$ cat config.mk
export PLATFORM = asap7
export DESIGN_NAME = div_arbiter
export DESIGN_NICKNAME = d
export VERILOG_FILES = /design/src/rtl/div_arbiter_pkg.sv /design/src/rtl/div_arbiter_rr_pick.sv /design/src/rtl/div_arbiter.sv
export SDC_FILE = /design/constraint.sdc
export NUM_CORES = 1
export LEC_CHECK = 0
export ABC_CLOCK_PERIOD_IN_PS = 495
export BUFFER_PORTS_ARGS = -buffer_cell BUFx2_ASAP7_75t_R
export CAP_MARGIN = 40
export CORE_MARGIN = 1.5
export CORE_UTILIZATION = 51
export CORNER = WC
export CTS_CLUSTER_SIZE = 16
export DETAILED_ROUTE_END_ITERATION = 16
export PLACE_DENSITY = 0.83
export SLEW_MARGIN = 20
export SYNTH_ARGS = -nofsm -noshare
export SYNTH_HDL_FRONTEND = slang
export SYNTH_SLANG_ARGS = --single-unit
export TNS_END_PERCENT = 1
$ cat constraint.sdc
# times in ps, capacitances in fF
create_clock -name clk -period 495 [get_ports clk]
set_input_delay 99 -clock clk [delete_from_list [all_inputs] [get_ports clk]]
set_output_delay 99 -clock clk [all_outputs]
set_load 1 [all_outputs]
$ cat src/rtl/div_arbiter_pkg.sv
// Shared types and constants for the divider arbiter and its round-robin picker.
// Latency: n/a (declarations only).
// Backpressure: n/a.
package div_arbiter_pkg;

  localparam int OPW         = 10;  // divider operand / quotient width
  localparam int ID_W        = 3;   // requester index width (up to 8 requesters)
  localparam int CNT_W       = 8;   // WAIT-state cycle counter width (TIMEOUT <= 255)
  localparam int DEF_TIMEOUT = 64;

  typedef enum logic [1:0] {
    ST_IDLE,
    ST_LAUNCH,
    ST_WAIT,
    ST_RESP
  } state_t;

  // Registered response held while the consumer is not ready.
  typedef struct packed {
    logic [OPW-1:0] q;
    logic           dvz;
    logic           ovf;
    logic           err;
  } rsp_t;

endpackage

$ cat src/rtl/div_arbiter_rr_pick.sv
// Round-robin pick: first set req bit scanning upward from last_id+1, wrapping at N_REQ.
// Latency: purely combinational.
// Backpressure: none; the caller decides whether the pick is taken.
module rr_pick
  import div_arbiter_pkg::*;
#(
  parameter int N_REQ = 4
) (
  input  logic [N_REQ-1:0] req,
  input  logic [ID_W-1:0]  last_id,
  output logic [N_REQ-1:0] grant,
  output logic [ID_W-1:0]  id,
  output logic             any
);

  // Walk the candidates in priority order; the first live one wins.
  always_comb begin
    grant = '0;
    id    = '0;
    any   = 1'b0;
    for (int k = 1; k <= N_REQ; k++) begin
      for (int j = 0; j < N_REQ; j++) begin
        if (!any && req[j] && (j == (int'(last_id) + k) % N_REQ)) begin
          any      = 1'b1;
          grant[j] = 1'b1;
          id       = ID_W'(j);
        end
      end
    end
  end

endmodule

$ cat src/rtl/div_arbiter.sv
// Shares one divider among N_REQ requesters, one division in flight, round-robin order.
// Latency: gnt same cycle as pick, div_start next cycle, rsp one cycle after div_valid/timeout.
// Backpressure: rsp held until rsp_ready; no new grant is issued while a result is pending.
module div_arbiter
  import div_arbiter_pkg::*;
#(
  parameter int N_REQ   = 4,
  parameter int TIMEOUT = DEF_TIMEOUT
) (
  input  logic                 clk,
  input  logic                 rst_n,
  input  logic [N_REQ-1:0]     req,
  input  logic [N_REQ*OPW-1:0] req_a,
  input  logic [N_REQ*OPW-1:0] req_b,
  output logic [N_REQ-1:0]     gnt,
  output logic                 div_start,
  output logic                 div_sclr,
  output logic [OPW-1:0]       div_a,
  output logic [OPW-1:0]       div_b,
  input  logic [OPW-1:0]       div_q,
  input  logic                 div_dvz,
  input  logic                 div_ovf,
  input  logic                 div_busy,
  input  logic                 div_valid,
  output logic                 rsp_valid,
  input  logic                 rsp_ready,
  output logic [ID_W-1:0]      rsp_id,
  output logic [OPW-1:0]       rsp_q,
  output logic                 rsp_dvz,
  output logic                 rsp_ovf,
  output logic                 rsp_err
);

  state_t           state, state_nxt;
  logic [ID_W-1:0]  last_id, cap_id, pick_id;
  logic [N_REQ-1:0] pick_grant;
  logic             pick_any;
  logic [OPW-1:0]   op_a, op_b, sel_a, sel_b;
  logic [CNT_W-1:0] wait_cnt;
  logic             rst_done;  // low until the first edge after reset release
  logic             take;
  logic             timeout_hit;
  rsp_t             rsp;

  // Sequencing relies on div_valid alone; busy is informational only.
  logic unused_busy;
  assign unused_busy = div_busy;

  rr_pick #(.N_REQ(N_REQ)) u_pick (
    .req    (req),
    .last_id(last_id),
    .grant  (pick_grant),
    .id     (pick_id),
    .any    (pick_any)
  );

  // Grants are held off for the divider-clear cycle that follows reset.
  assign take        = (state == ST_IDLE) && rst_done && pick_any;
  // div_valid in the final counted cycle takes priority over the timeout.
  assign timeout_hit = (state == ST_WAIT) && !div_valid && (wait_cnt == CNT_W'(TIMEOUT - 1));

  // Select the winning requester's operands.
  always_comb begin
    sel_a = '0;
    sel_b = '0;
    for (int j = 0; j < N_REQ; j++) begin
      if (pick_grant[j]) begin
        sel_a = req_a[j*OPW +: OPW];
        sel_b = req_b[j*OPW +: OPW];
      end
    end
  end

  // State register.
  always_ff @(posedge clk or negedge rst_n) begin
    if (!rst_n) state <= ST_IDLE;
    else        state <= state_nxt;
  end

  // Next-state logic.
  always_comb begin
    state_nxt = state;
    case (state)
      ST_IDLE:   if (take) state_nxt = ST_LAUNCH;
      ST_LAUNCH: state_nxt = ST_WAIT;
      ST_WAIT:   if (div_valid || timeout_hit) state_nxt = ST_RESP;
      ST_RESP:   if (rsp_ready) state_nxt = ST_IDLE;
      default:   state_nxt = ST_IDLE;
    endcase
  end

  // State-decoded outputs; operands are only driven while the divider owns them.
  always_comb begin
    gnt       = take ? pick_grant : '0;
    div_start = (state == ST_LAUNCH);
    div_a     = (state == ST_LAUNCH || state == ST_WAIT) ? op_a : '0;
    div_b     = (state == ST_LAUNCH || state == ST_WAIT) ? op_b : '0;
    rsp_valid = (state == ST_RESP);
  end

  // Operand capture, wait counter, response register, divider clear and round-robin pointer.
  always_ff @(posedge clk or negedge rst_n) begin
    if (!rst_n) begin
      last_id  <= ID_W'(N_REQ - 1);
      cap_id   <= '0;
      op_a     <= '0;
      op_b     <= '0;
      wait_cnt <= '0;
      rst_done <= 1'b0;
      div_sclr <= 1'b0;
      rsp      <= '0;
    end else begin
      rst_done <= 1'b1;
      // A division may have been abandoned by reset, so clear the divider once on the way out.
      div_sclr <= !rst_done || timeout_hit;
      if (take) begin
        op_a   <= sel_a;
        op_b   <= sel_b;
        cap_id <= pick_id;
      end
      if (state == ST_LAUNCH)
        wait_cnt <= '0;
      else if (state == ST_WAIT && !div_valid && !timeout_hit)
        wait_cnt <= wait_cnt + CNT_W'(1);
      if (state == ST_WAIT && div_valid)
        rsp <= '{q: div_q, dvz: div_dvz, ovf: div_ovf, err: 1'b0};
      else if (timeout_hit)
        rsp <= '{q: '0, dvz: 1'b0, ovf: 1'b0, err: 1'b1};
      if (state == ST_RESP && rsp_ready)
        last_id <= cap_id;
    end
  end

  assign rsp_id  = cap_id;
  assign rsp_q   = rsp.q;
  assign rsp_dvz = rsp.dvz;
  assign rsp_ovf = rsp.ovf;
  assign rsp_err = rsp.err;

endmodule

==> impl_metrics.ini, run 1 <==
[run_status]
run_status = finished, final reports clean

[min_path]
hold_start = div_q[7]
min_path_type = input pin to flop
whs_endpoint = rsp_q[7]
holdPathStages = 2

[synthesis]
synth_ff_type = DFFASRHQNx1
synth.most_common_cell = DFFASRHQNx1
syn_inst = 308
synth_compound_area_share_pct = 31.7
synth_top_area_share_pct = 39.0
synth-seq-area-share_pct = 39.0
ys_top_cells_by_area = DFFASRHQNx1 39%, AOI221x1 8.6%, AOI211x1 7.4%, AOI22x1 6.1%, AND3x1 5.0%
synth_top_area_cell = DFFASRHQNx1
async_flop_share_pct = 100
synthSimpleGateAreaFrac_pct = 15.5
synth.cell_area_sq_um = 47.6
synth_adder_area_share_pct = 0
synth_comb_area_leader = compound AO/OA/AOI/OAI gates
yosys.cell_types.count = 37
ys_seq_elements = 49
synth_commonest_cells = 49 x DFFASRHQNx1, 44 x INVx1, 27 x AND3x1
synth-xor-area-share_pct = 1.68
yosys_warnings = 1
avgSynthCellArea_sq_um = 0.155

[floorplanning]
dieArea_sq_um = 160
die_y_um = 12.7
io_pins = 144
dieWidth_um = 12.7
core.rowCount = 35
core_region_area_sq_um = 90.8
initial_core_util_pct = 52.4

[grt]
grt_max_degree = 29
grt_first_pass_wirelength_um = 1850
overflow = 0
grt_pass1_vias = 3625
track_usage_pct = 8.71

[routing]
avgViaCountPerCell = 6.58
ant_nets = 0
vias = 3764
first_pass_iters = 3
drc = 0
drt-initial-drc-count = 57
drt-total-wl_um = 1180
wl_per_cell_um = 2.06

[critical_path]
cp-start-kind = flop
reg2reg_slack_ps = 21
end_kind = primary output
r2r.worst_path.cells = 6
r2r-end = wait_cnt[5]
crit_type = flop to primary output
path_max_fanout = 7
worstPathRequired_ps = 396
arrival_ps = 394
reg2reg_from = state[1]

[sta]
rsz0062_at_grt = true
fin_skew_ps = 11.7
fmax_mhz = 2030
hold_violations = 0
slew_headroom_pct = 37.4
worst_pin_slew_ps = 200
setup_viol = 0
finalSetupTns_ps = 0
fin_crit_ps = 493
fin_crit_sh_pct = 99.6
final_max_slew_viol_count = 0

[placement]
gp_congestion = 0.555
portBuffers = 141
place_inst = 552
dp.final_hpwl_um = 925

[layout]
nFillCells = 485
drive_gt1_share_pct = 43.4
ff_latch_area_sq_um = 18.6
multi_input_area_sq_um = 23.5
final_cells = 572
layout.nets = 602
syn_to_final_growth_pct = 29.2
diodes = 0

[clocking]
root_buffer = BUFx2
clk_path_buf_depth = 2
path_clk_slew_ps = 81
cts_buffers = 5
clock_latency_ps = 90
htreeDepth = 2
cts_tree = built
clock_sinks = 49

[pwr]
max-vdd-ir-drop_uv = 3150
power_density_mw_per_mm2 = 8160
leakagePower_nw = 568

[flow_run]
drv_cap = 0
[layer usage]
layer  vias up  routed length [um]  track usage, %
M1        1425                   -               -
M2        1964                 405            18.6
M3         307                 535            16.7
M4          68                 157            3.86
M5           0                  79            3.74
M6           0                   0               0
M7           -                   0               0
[flip-flops by register name, indices dropped and copies added, names as in the netlist]
signal,flops
rsp_dvz,1
rsp_ovf,1
op_b,10
wait_cnt,8
div_sclr,1
op_a,10
state,2
rsp_err,1
rsp_q,10
rst_done,1
last_id,2
rsp_id,2
[cell type report]
cell class	count	area share (%)
clock buffers	5	0.592
clock inverters	3	0.948
inverters	46	3.36
repair buffers	163	19.8
well taps	70	3.32
flip-flops and latches	49	30.2
multi-input cells	185	38.2
tie cells	51	3.63
[report_power, final]
part           total, mW  switching, mW  internal [mW]
combinational      0.285          0.150          0.135
clock             0.0472         0.0344         0.0127
sequential         0.170         0.0258          0.145
total              0.502          0.210          0.292
[critical path, stage by stage, from the launching register on]
cell and delay (ps):
DFFASRHQNx1 109, BUFx6f 42, INVx4 16, OAI21x1 15, AO32x2 60, AND2x2 34
BUFx2 30
[repair_timing]
item                       4_1_cts  5_1_grt
gates resized for setup          2        2
hold buffers                     0        0
setup endpoints to repair       24       19
setup buffers                    6        5
cloned                           1        0
pin swaps                        3        2
[layout by cell type, fill, tap and decap left out, drive strengths merged, types with 8 or more instances in the layout]
| cell | n |
|---|---|
| AND2 | 10 |
| AOI211 | 20 |
| BUF | 168 |
| AOI22 | 20 |
| AO22 | 12 |
| AOI221 | 20 |
| NOR2 | 22 |
| AND3 | 27 |
| DFFASRHQN | 49 |
| INV | 48 |
| TIEHI | 50 |
| OR3 | 9 |
| OA21 | 8 |
[kinds of logic (layout without fill, tap and decap cells)]
family,count (synthesis),after routing
other cells,2,51
compound gates,98,98
flops,49,49
simple gates,81,81
buf+inv,73,217
xor+xnor,5,6
[how the worst max path moves through the flow]
stage | endpoint | startpoint | slack [ps]
detailed placement | state[0] | req[3] | 44
floorplan | gnt[1] | req[3] | 77
global route | gnt[1] | last_id[1] | -14
finish | gnt[1] | last_id[1] | 2
CTS | gnt[1] | last_id[1] | -0.3
global placement | state[0] | req[3] | 47
[metrics by stage]
step	hold WS [ps]	total power [mW]	util (%)	instance area, sq um	setup slack, ps
CTS	20.7	0.504	67.3	61.1	-0.281
global route	14.5	0.525	67.7	61.5	-14.1
global placement	84.1	0.443	65.5	59.5	46.7
finish	23.1	0.502	67.7	61.5	1.99
detailed placement	85.9	0.448	65.5	59.5	44.0
floorplan	56.2	0.378	-	49.7	76.6
Note: power is estimated with default switching activity, not from simulation.
==> run 2, diff against run 1 <==
Settings changed: ABC_AREA set to 1, CELL_PAD_IN_SITES_DETAIL_PLACEMENT set to 0, CELL_PAD_IN_SITES_GLOBAL_PLACEMENT set to 1, CORE_UTILIZATION 51 to 41, CTS_BUF_LIST set to BUFx4_ASAP7_75t_R BUFx8_ASAP7_75t_R, PLACE_DENSITY 0.83 to unset, PLACE_DENSITY_LB_ADDON set to 0.1.
==> run 2 against run 1 <==
Against the previous run:
- the flow now finishes with violations (setup timing)
- area after synthesis is 21% higher
- hold slack better by 16 ps
- maximum frequency is 31% lower
- global-route usage is 1.2 points lower
- largest power group unchanged
- die area is 38% higher
==> impl_metrics.ini, run 2 <==
[run_status]
run_status = finished, violations left
violations = setup timing

[critical_path]
worstPathRequired_ps = 396
end_kind = primary output
crit_top_cell = NOR2x2
max_stage_delay_ps = 101
path_max_fanout = 6
r2r.worst_path.cells = 18
path_cells = BUFx6f, NOR2x2, NAND2x2, NAND2x2, NOR2x2, NAND3x2, NOR3x2, NAND3x2, NOR2x2, BUFx3, NAND2x1, AND3x1, OAI21x1, NAND2x1, INVx1, BUFx3
cp-start-kind = flop
crit_type = flop to primary output
arrival_ps = 618
critPathSlowestCell = DFFASRHQNx1

[pwr]
p_total_mw = 0.668
power_density_mw_per_mm2 = 8900
leakagePower_nw = 773
max-vdd-ir-drop_uv = 2680

[sta]
fin_crit_sh_pct = 145
fmax_mhz = 1390
hold_ws_ps = 39.5
worst_pin_slew_ps = 188
final_max_slew_viol_count = 0
slew_headroom_pct = 41.2
rsz0062_at_grt = true
finalWorstSetupSlack_ps = -222
hold_violations = 0
fin_crit_ps = 717
finalSetupTns_ps = -3636
fin_skew_ps = 6.38
setup_viol = 41

[synthesis]
synth.cell_area_sq_um = 57.6
synth.most_common_cell = INVx1
yosys_warnings = 1
synth_commonest_cells = 68 x INVx1, 65 x OAI21x1, 50 x NAND2x1
synth_ff_type = DFFASRHQNx1
async_flop_share_pct = 100
ys_top_cells_by_area = DFFASRHQNx1 32%, OAI21x1 13%, NAND2x1 7.6%, NOR3x1 7.0%, INVx1 5.2%
synth_top_area_cell = DFFASRHQNx1
synth-seq-area-share_pct = 32.2
yosys.cell_types.count = 31
avgSynthCellArea_sq_um = 0.126
synth_top_area_share_pct = 32.2
syn_inst = 456
ys_seq_elements = 49

[grt]
grt_max_degree = 28
grt_first_pass_wirelength_um = 2210
overflow = 0
track_usage_pct = 7.52
grt_pass1_vias = 4534

[placement]
place_area_sq_um = 73.8
pre_cts_ws_ps = -127
dp.final_hpwl_um = 1180
portBuffers = 141
gp_congestion = 0.534
place_inst = 747

[routing]
drt-total-wl_um = 1370
vias = 4572
drc = 0
drt-initial-drc-count = 63
wl_per_cell_um = 1.81
ant_nets = 0
avgViaCountPerCell = 6.05
first_pass_iters = 4

[clocking]
clk_path_buf_depth = 2
root_buffer = BUFx4
htreeDepth = 2
clock_latency_ps = 84
clock_sinks = 49
cts_tree = built
path_clk_slew_ps = 42
cts_buffers = 5

[layout]
diodes = 0
fin_util_pct = 54.6
drive_gt1_share_pct = 39.1
layout_commonest_cell = BUFx2
mostFrequentLayoutCells = 181 x BUFx2, 67 x INVx1, 65 x OAI21x1, 50 x TIEHIx1
final_cells = 756
layout.nets = 770
fin_area_sq_um = 75.0
syn_to_final_growth_pct = 30.2

[floorplanning]
core.rowCount = 43
initial_core_util_pct = 42.0
core_region_area_sq_um = 137
die_y_um = 14.9
dieWidth_um = 14.9
dieArea_sq_um = 221
io_pins = 144

[flow_run]
drv_cap = 0

[min_path]
holdPathStages = 3
min_path_type = input pin to flop
[run 2: changes by cell type after synthesis, moves of 20 or more]
cell and delta:
AOI21x1 +20, AOI221x1 -20, AOI22x1 -20, NAND2x1 +45, OAI21x1 +59, INVx1 +24, BUFx2 +27, NOR3x1 +24
[run 2: metal layers]
metal	share of wire (%)	vias up	wire length (um)	track usage [%]
M2	38	2394	525	16.3
M1	-	1826	-	-
M5	6.6	0	90	3.38
M7	0	-	0	0
M3	48	263	651	14.9
M4	7.5	89	103	2.19
M6	0	0	0	0
[run 2: cells by family (layout without fill, tap and decap cells)]
| group | Yosys count | count (layout) | synth area share [%] |
|---|---|---|---|
| other | 2 | 51 | 0.152 |
| flip-flops | 49 | 49 | 32.2 |
| AO/OA/AOI/OAI | 117 | 117 | 23.2 |
| AND/OR/NAND/NOR | 171 | 171 | 31.7 |
| buffers and inverters | 117 | 282 | 12.7 |
[run 2: what timing repair did]
| item | in CTS | in global routing |
|---|---|---|
| hold buffers | 0 | 0 |
| setup endpoints to repair | 47 | 51 |
| pin swaps | 2 | 1 |
| resized for setup | 4 | 5 |
| setup buffers | 0 | 1 |
[run 2: where the power goes]
group          total [mW]  switching [mW]  leakage, nW  internal [mW]
registers           0.157          0.0198          109          0.137
clock network      0.0463          0.0283         11.3         0.0180
logic               0.465           0.259          653          0.205
total               0.668           0.307          773          0.360
[run 2: path summary, 6_finish.rpt]
path | start | end | slack, ps
min reg2reg | rsp_id[0] | rsp_id[0] | 82
max in group asynchronous | rst_n | rsp_q[2] | 309
min | req_b[36] | op_b[6] | 40
max | last_id[1] | gnt[3] | -222
max reg2reg | last_id[1] | op_b[8] | -129
min in group asynchronous | rst_n | wait_cnt[4] | 40
[run 2: layout make-up]
cell class | count | area [sq um]
clock buffer | 6 | 0.612
tap | 86 | 2.51
timing repair buffer | 202 | 15.8
multi-input combinational | 288 | 31.8
fill | 801 | 62.3
clock inverter | 2 | 0.117
tie | 51 | 2.23
sequential | 49 | 18.6
inverter | 72 | 3.27
[run 2: worst max-delay path: cells and delay by family, from the launching register on]
family | cells | cell delay (ps)
simple gates | 11 | 286
buf+inv | 4 | 119
flops | 1 | 101
compound gates | 1 | 22
==> run 3, diff against run 2 <==
Settings changed: CELL_PAD_IN_SITES_DETAIL_PLACEMENT 0 to unset, CELL_PAD_IN_SITES_GLOBAL_PLACEMENT 1 to unset, CORE_UTILIZATION 41 to 54, PLACE_DENSITY set to 0.84, PLACE_DENSITY_LB_ADDON 0.1 to unset.
==> run 3 against run 2 <==
Against the previous run:
- critical path depth decreased by 1
- critical endpoint is now gnt[0]
- via count increased by 1.9%
- first-iteration DRC count increased by 89%
- hold slack got worse by 0.81 ps
- the flow still finishes with violations (setup timing)
- sequential power barely moved
- design area fell by 0.97%
- combinational power is essentially flat
- cell count fell by 2.0%
- largest power group unchanged
- clock skew decreased by 0.24 ps
==> impl_metrics.ini, run 3 (synthesis results as in run 2) <==
[clocking]
cts_buffers = 5
postCtsHoldBufs = 0
clock_latency_ps = 85
path_clk_slew_ps = 44
htreeDepth = 2
cts_tree = built
root_buffer = BUFx4
clock_sinks = 49
clk_path_buf_depth = 2

[flow_run]
drv_cap = 0

[routing]
highest_layer = M5
vias = 4659
drt-total-wl_um = 1350
ant_nets = 0
m3WireLength_um = 650
wl_per_cell_um = 1.82
avgViaCountPerCell = 6.29
drc = 0
drt-initial-drc-count = 119
drt-m2-wl_um = 455
first_pass_iters = 4
wl_m4_um = 151

[layout]
final_cells = 741
mostFrequentLayoutCells = 170 x BUFx2, 66 x INVx1, 65 x OAI21x1, 50 x TIEHIx1
syn_to_final_growth_pct = 28.9
fin_area_sq_um = 74.3
layout_commonest_cell = BUFx2
nFillCells = 542
drive_gt1_share_pct = 39.0
diodes = 0
layout.nets = 767

[placement]
gp_congestion = 0.532
place_inst = 731
dp.final_hpwl_um = 1160
place_area_sq_um = 72.9
portBuffers = 141
pre_cts_ws_ps = -138

[floorplanning]
core_region_area_sq_um = 103
initial_core_util_pct = 55.9
io_pins = 144
dieArea_sq_um = 178
die_y_um = 13.3
core.rowCount = 37
dieWidth_um = 13.3

[critical_path]
cp-start-kind = flop
arrival_ps = 628
crit_type = flop to primary output
end_kind = primary output
worstPathRequired_ps = 396
reg2reg_slack_ps = -142
path_max_fanout = 6

[sta]
final_max_slew_viol_count = 0
hold_violations = 0
rsz0062_at_grt = true
worst_pin_slew_ps = 223
slew_headroom_pct = 30.3
setup_viol = 47
finalWorstSetupSlack_ps = -232
fin_crit_sh_pct = 147
fin_skew_ps = 6.14
fin_crit_ps = 727
fmax_mhz = 1380

[grt]
grt_max_degree = 33
overflow = 0
grt_first_pass_wirelength_um = 2170
track_usage_pct = 9.17
grt_pass1_vias = 4556

[run_status]
run_status = finished, violations left
violations = setup timing

[pwr]
power_density_mw_per_mm2 = 8990
max-vdd-ir-drop_uv = 3810
leakagePower_nw = 764

[min_path]
min_path_type = input pin to flop
## run 3: cell types whose count changed in the layout (fill, tap and decap cells not counted), sizes merged
cell	before	now
BUF	208	204
INV	74	75
## run 3: area by class of cell
| cell class | instances | area [sq um] | area share [%] |
|---|---|---|---|
| multi-input cells | 288 | 31.8 | 42.9 |
| clock inverters | 3 | 0.262 | 0.353 |
| tie cells | 51 | 2.23 | 3.00 |
| flip-flops and latches | 49 | 18.6 | 25.0 |
| well taps | 74 | 2.16 | 2.91 |
| inverters | 72 | 3.27 | 4.40 |
| clock buffers | 5 | 0.510 | 0.687 |
| repair buffers | 199 | 15.4 | 20.8 |
## run 3: metal layers
metal | up-vias | global-route usage (%)
M1 | 1820 | -
M2 | 2416 | 19.5
M3 | 329 | 18.8
M4 | 94 | 2.60
M5 | 0 | 3.78
M6 | 0 | 0
M7 | - | 0
## run 3: repair_timing
action | 4_1_cts | 5_1_grt
setup endpoints to repair | 48 | 51
gates resized for setup | 14 | 6
setup buffers | 2 | 0
pin swaps | 2 | 1
## run 3: per-stage QoR
stage	total power, mW	TNS [ps]	util, %	hold slack, ps
2_1_floorplan	0.522	-2171	-	56.2
3_3_place_gp	0.605	-2975	70.7	82.8
3_5_place_dp	0.613	-3457	70.7	85.7
4_1_cts	0.667	-4303	71.9	38.5
5_1_grt	0.698	-5417	72.1	36.1
6_report	0.667	-4310	72.1	38.7
## run 3: path summary, 6_finish.rpt
path / startpoint / end / depth (start not counted)
worst max-delay path: last_id[0] / gnt[0] / 15
worst min-delay path: req_a[38] / op_a[8] / 3
worst max register to register: last_id[0] / op_a[0] / 16
worst min register to register: rsp_id[0] / rsp_id[0] / 1
max in group asynchronous: rst_n / wait_cnt[2] / 2
min in group asynchronous: rst_n / op_b[5] / 1
## run 3: power by group
| group | switching (mW) | internal, mW |
|---|---|---|
| Sequential | 0.0213 | 0.137 |
| Clock | 0.0307 | 0.0169 |
| Combinational | 0.259 | 0.202 |
## run 3: worst max-delay path: stages, from the launching register on
cell         delay (ps)
DFFASRHQNx1         103
BUFx6f               42
NOR2x2               22
NAND2x1              21
NAND2x2              26
NOR2x2               23
NAND3x2              29
NOR3x2               30
NAND3x2              30
NOR2x2               27
NAND3x1              30
NOR3x1               26
AOI21x1              35
BUFx6f               37
OA21x2               32
BUFx3                25
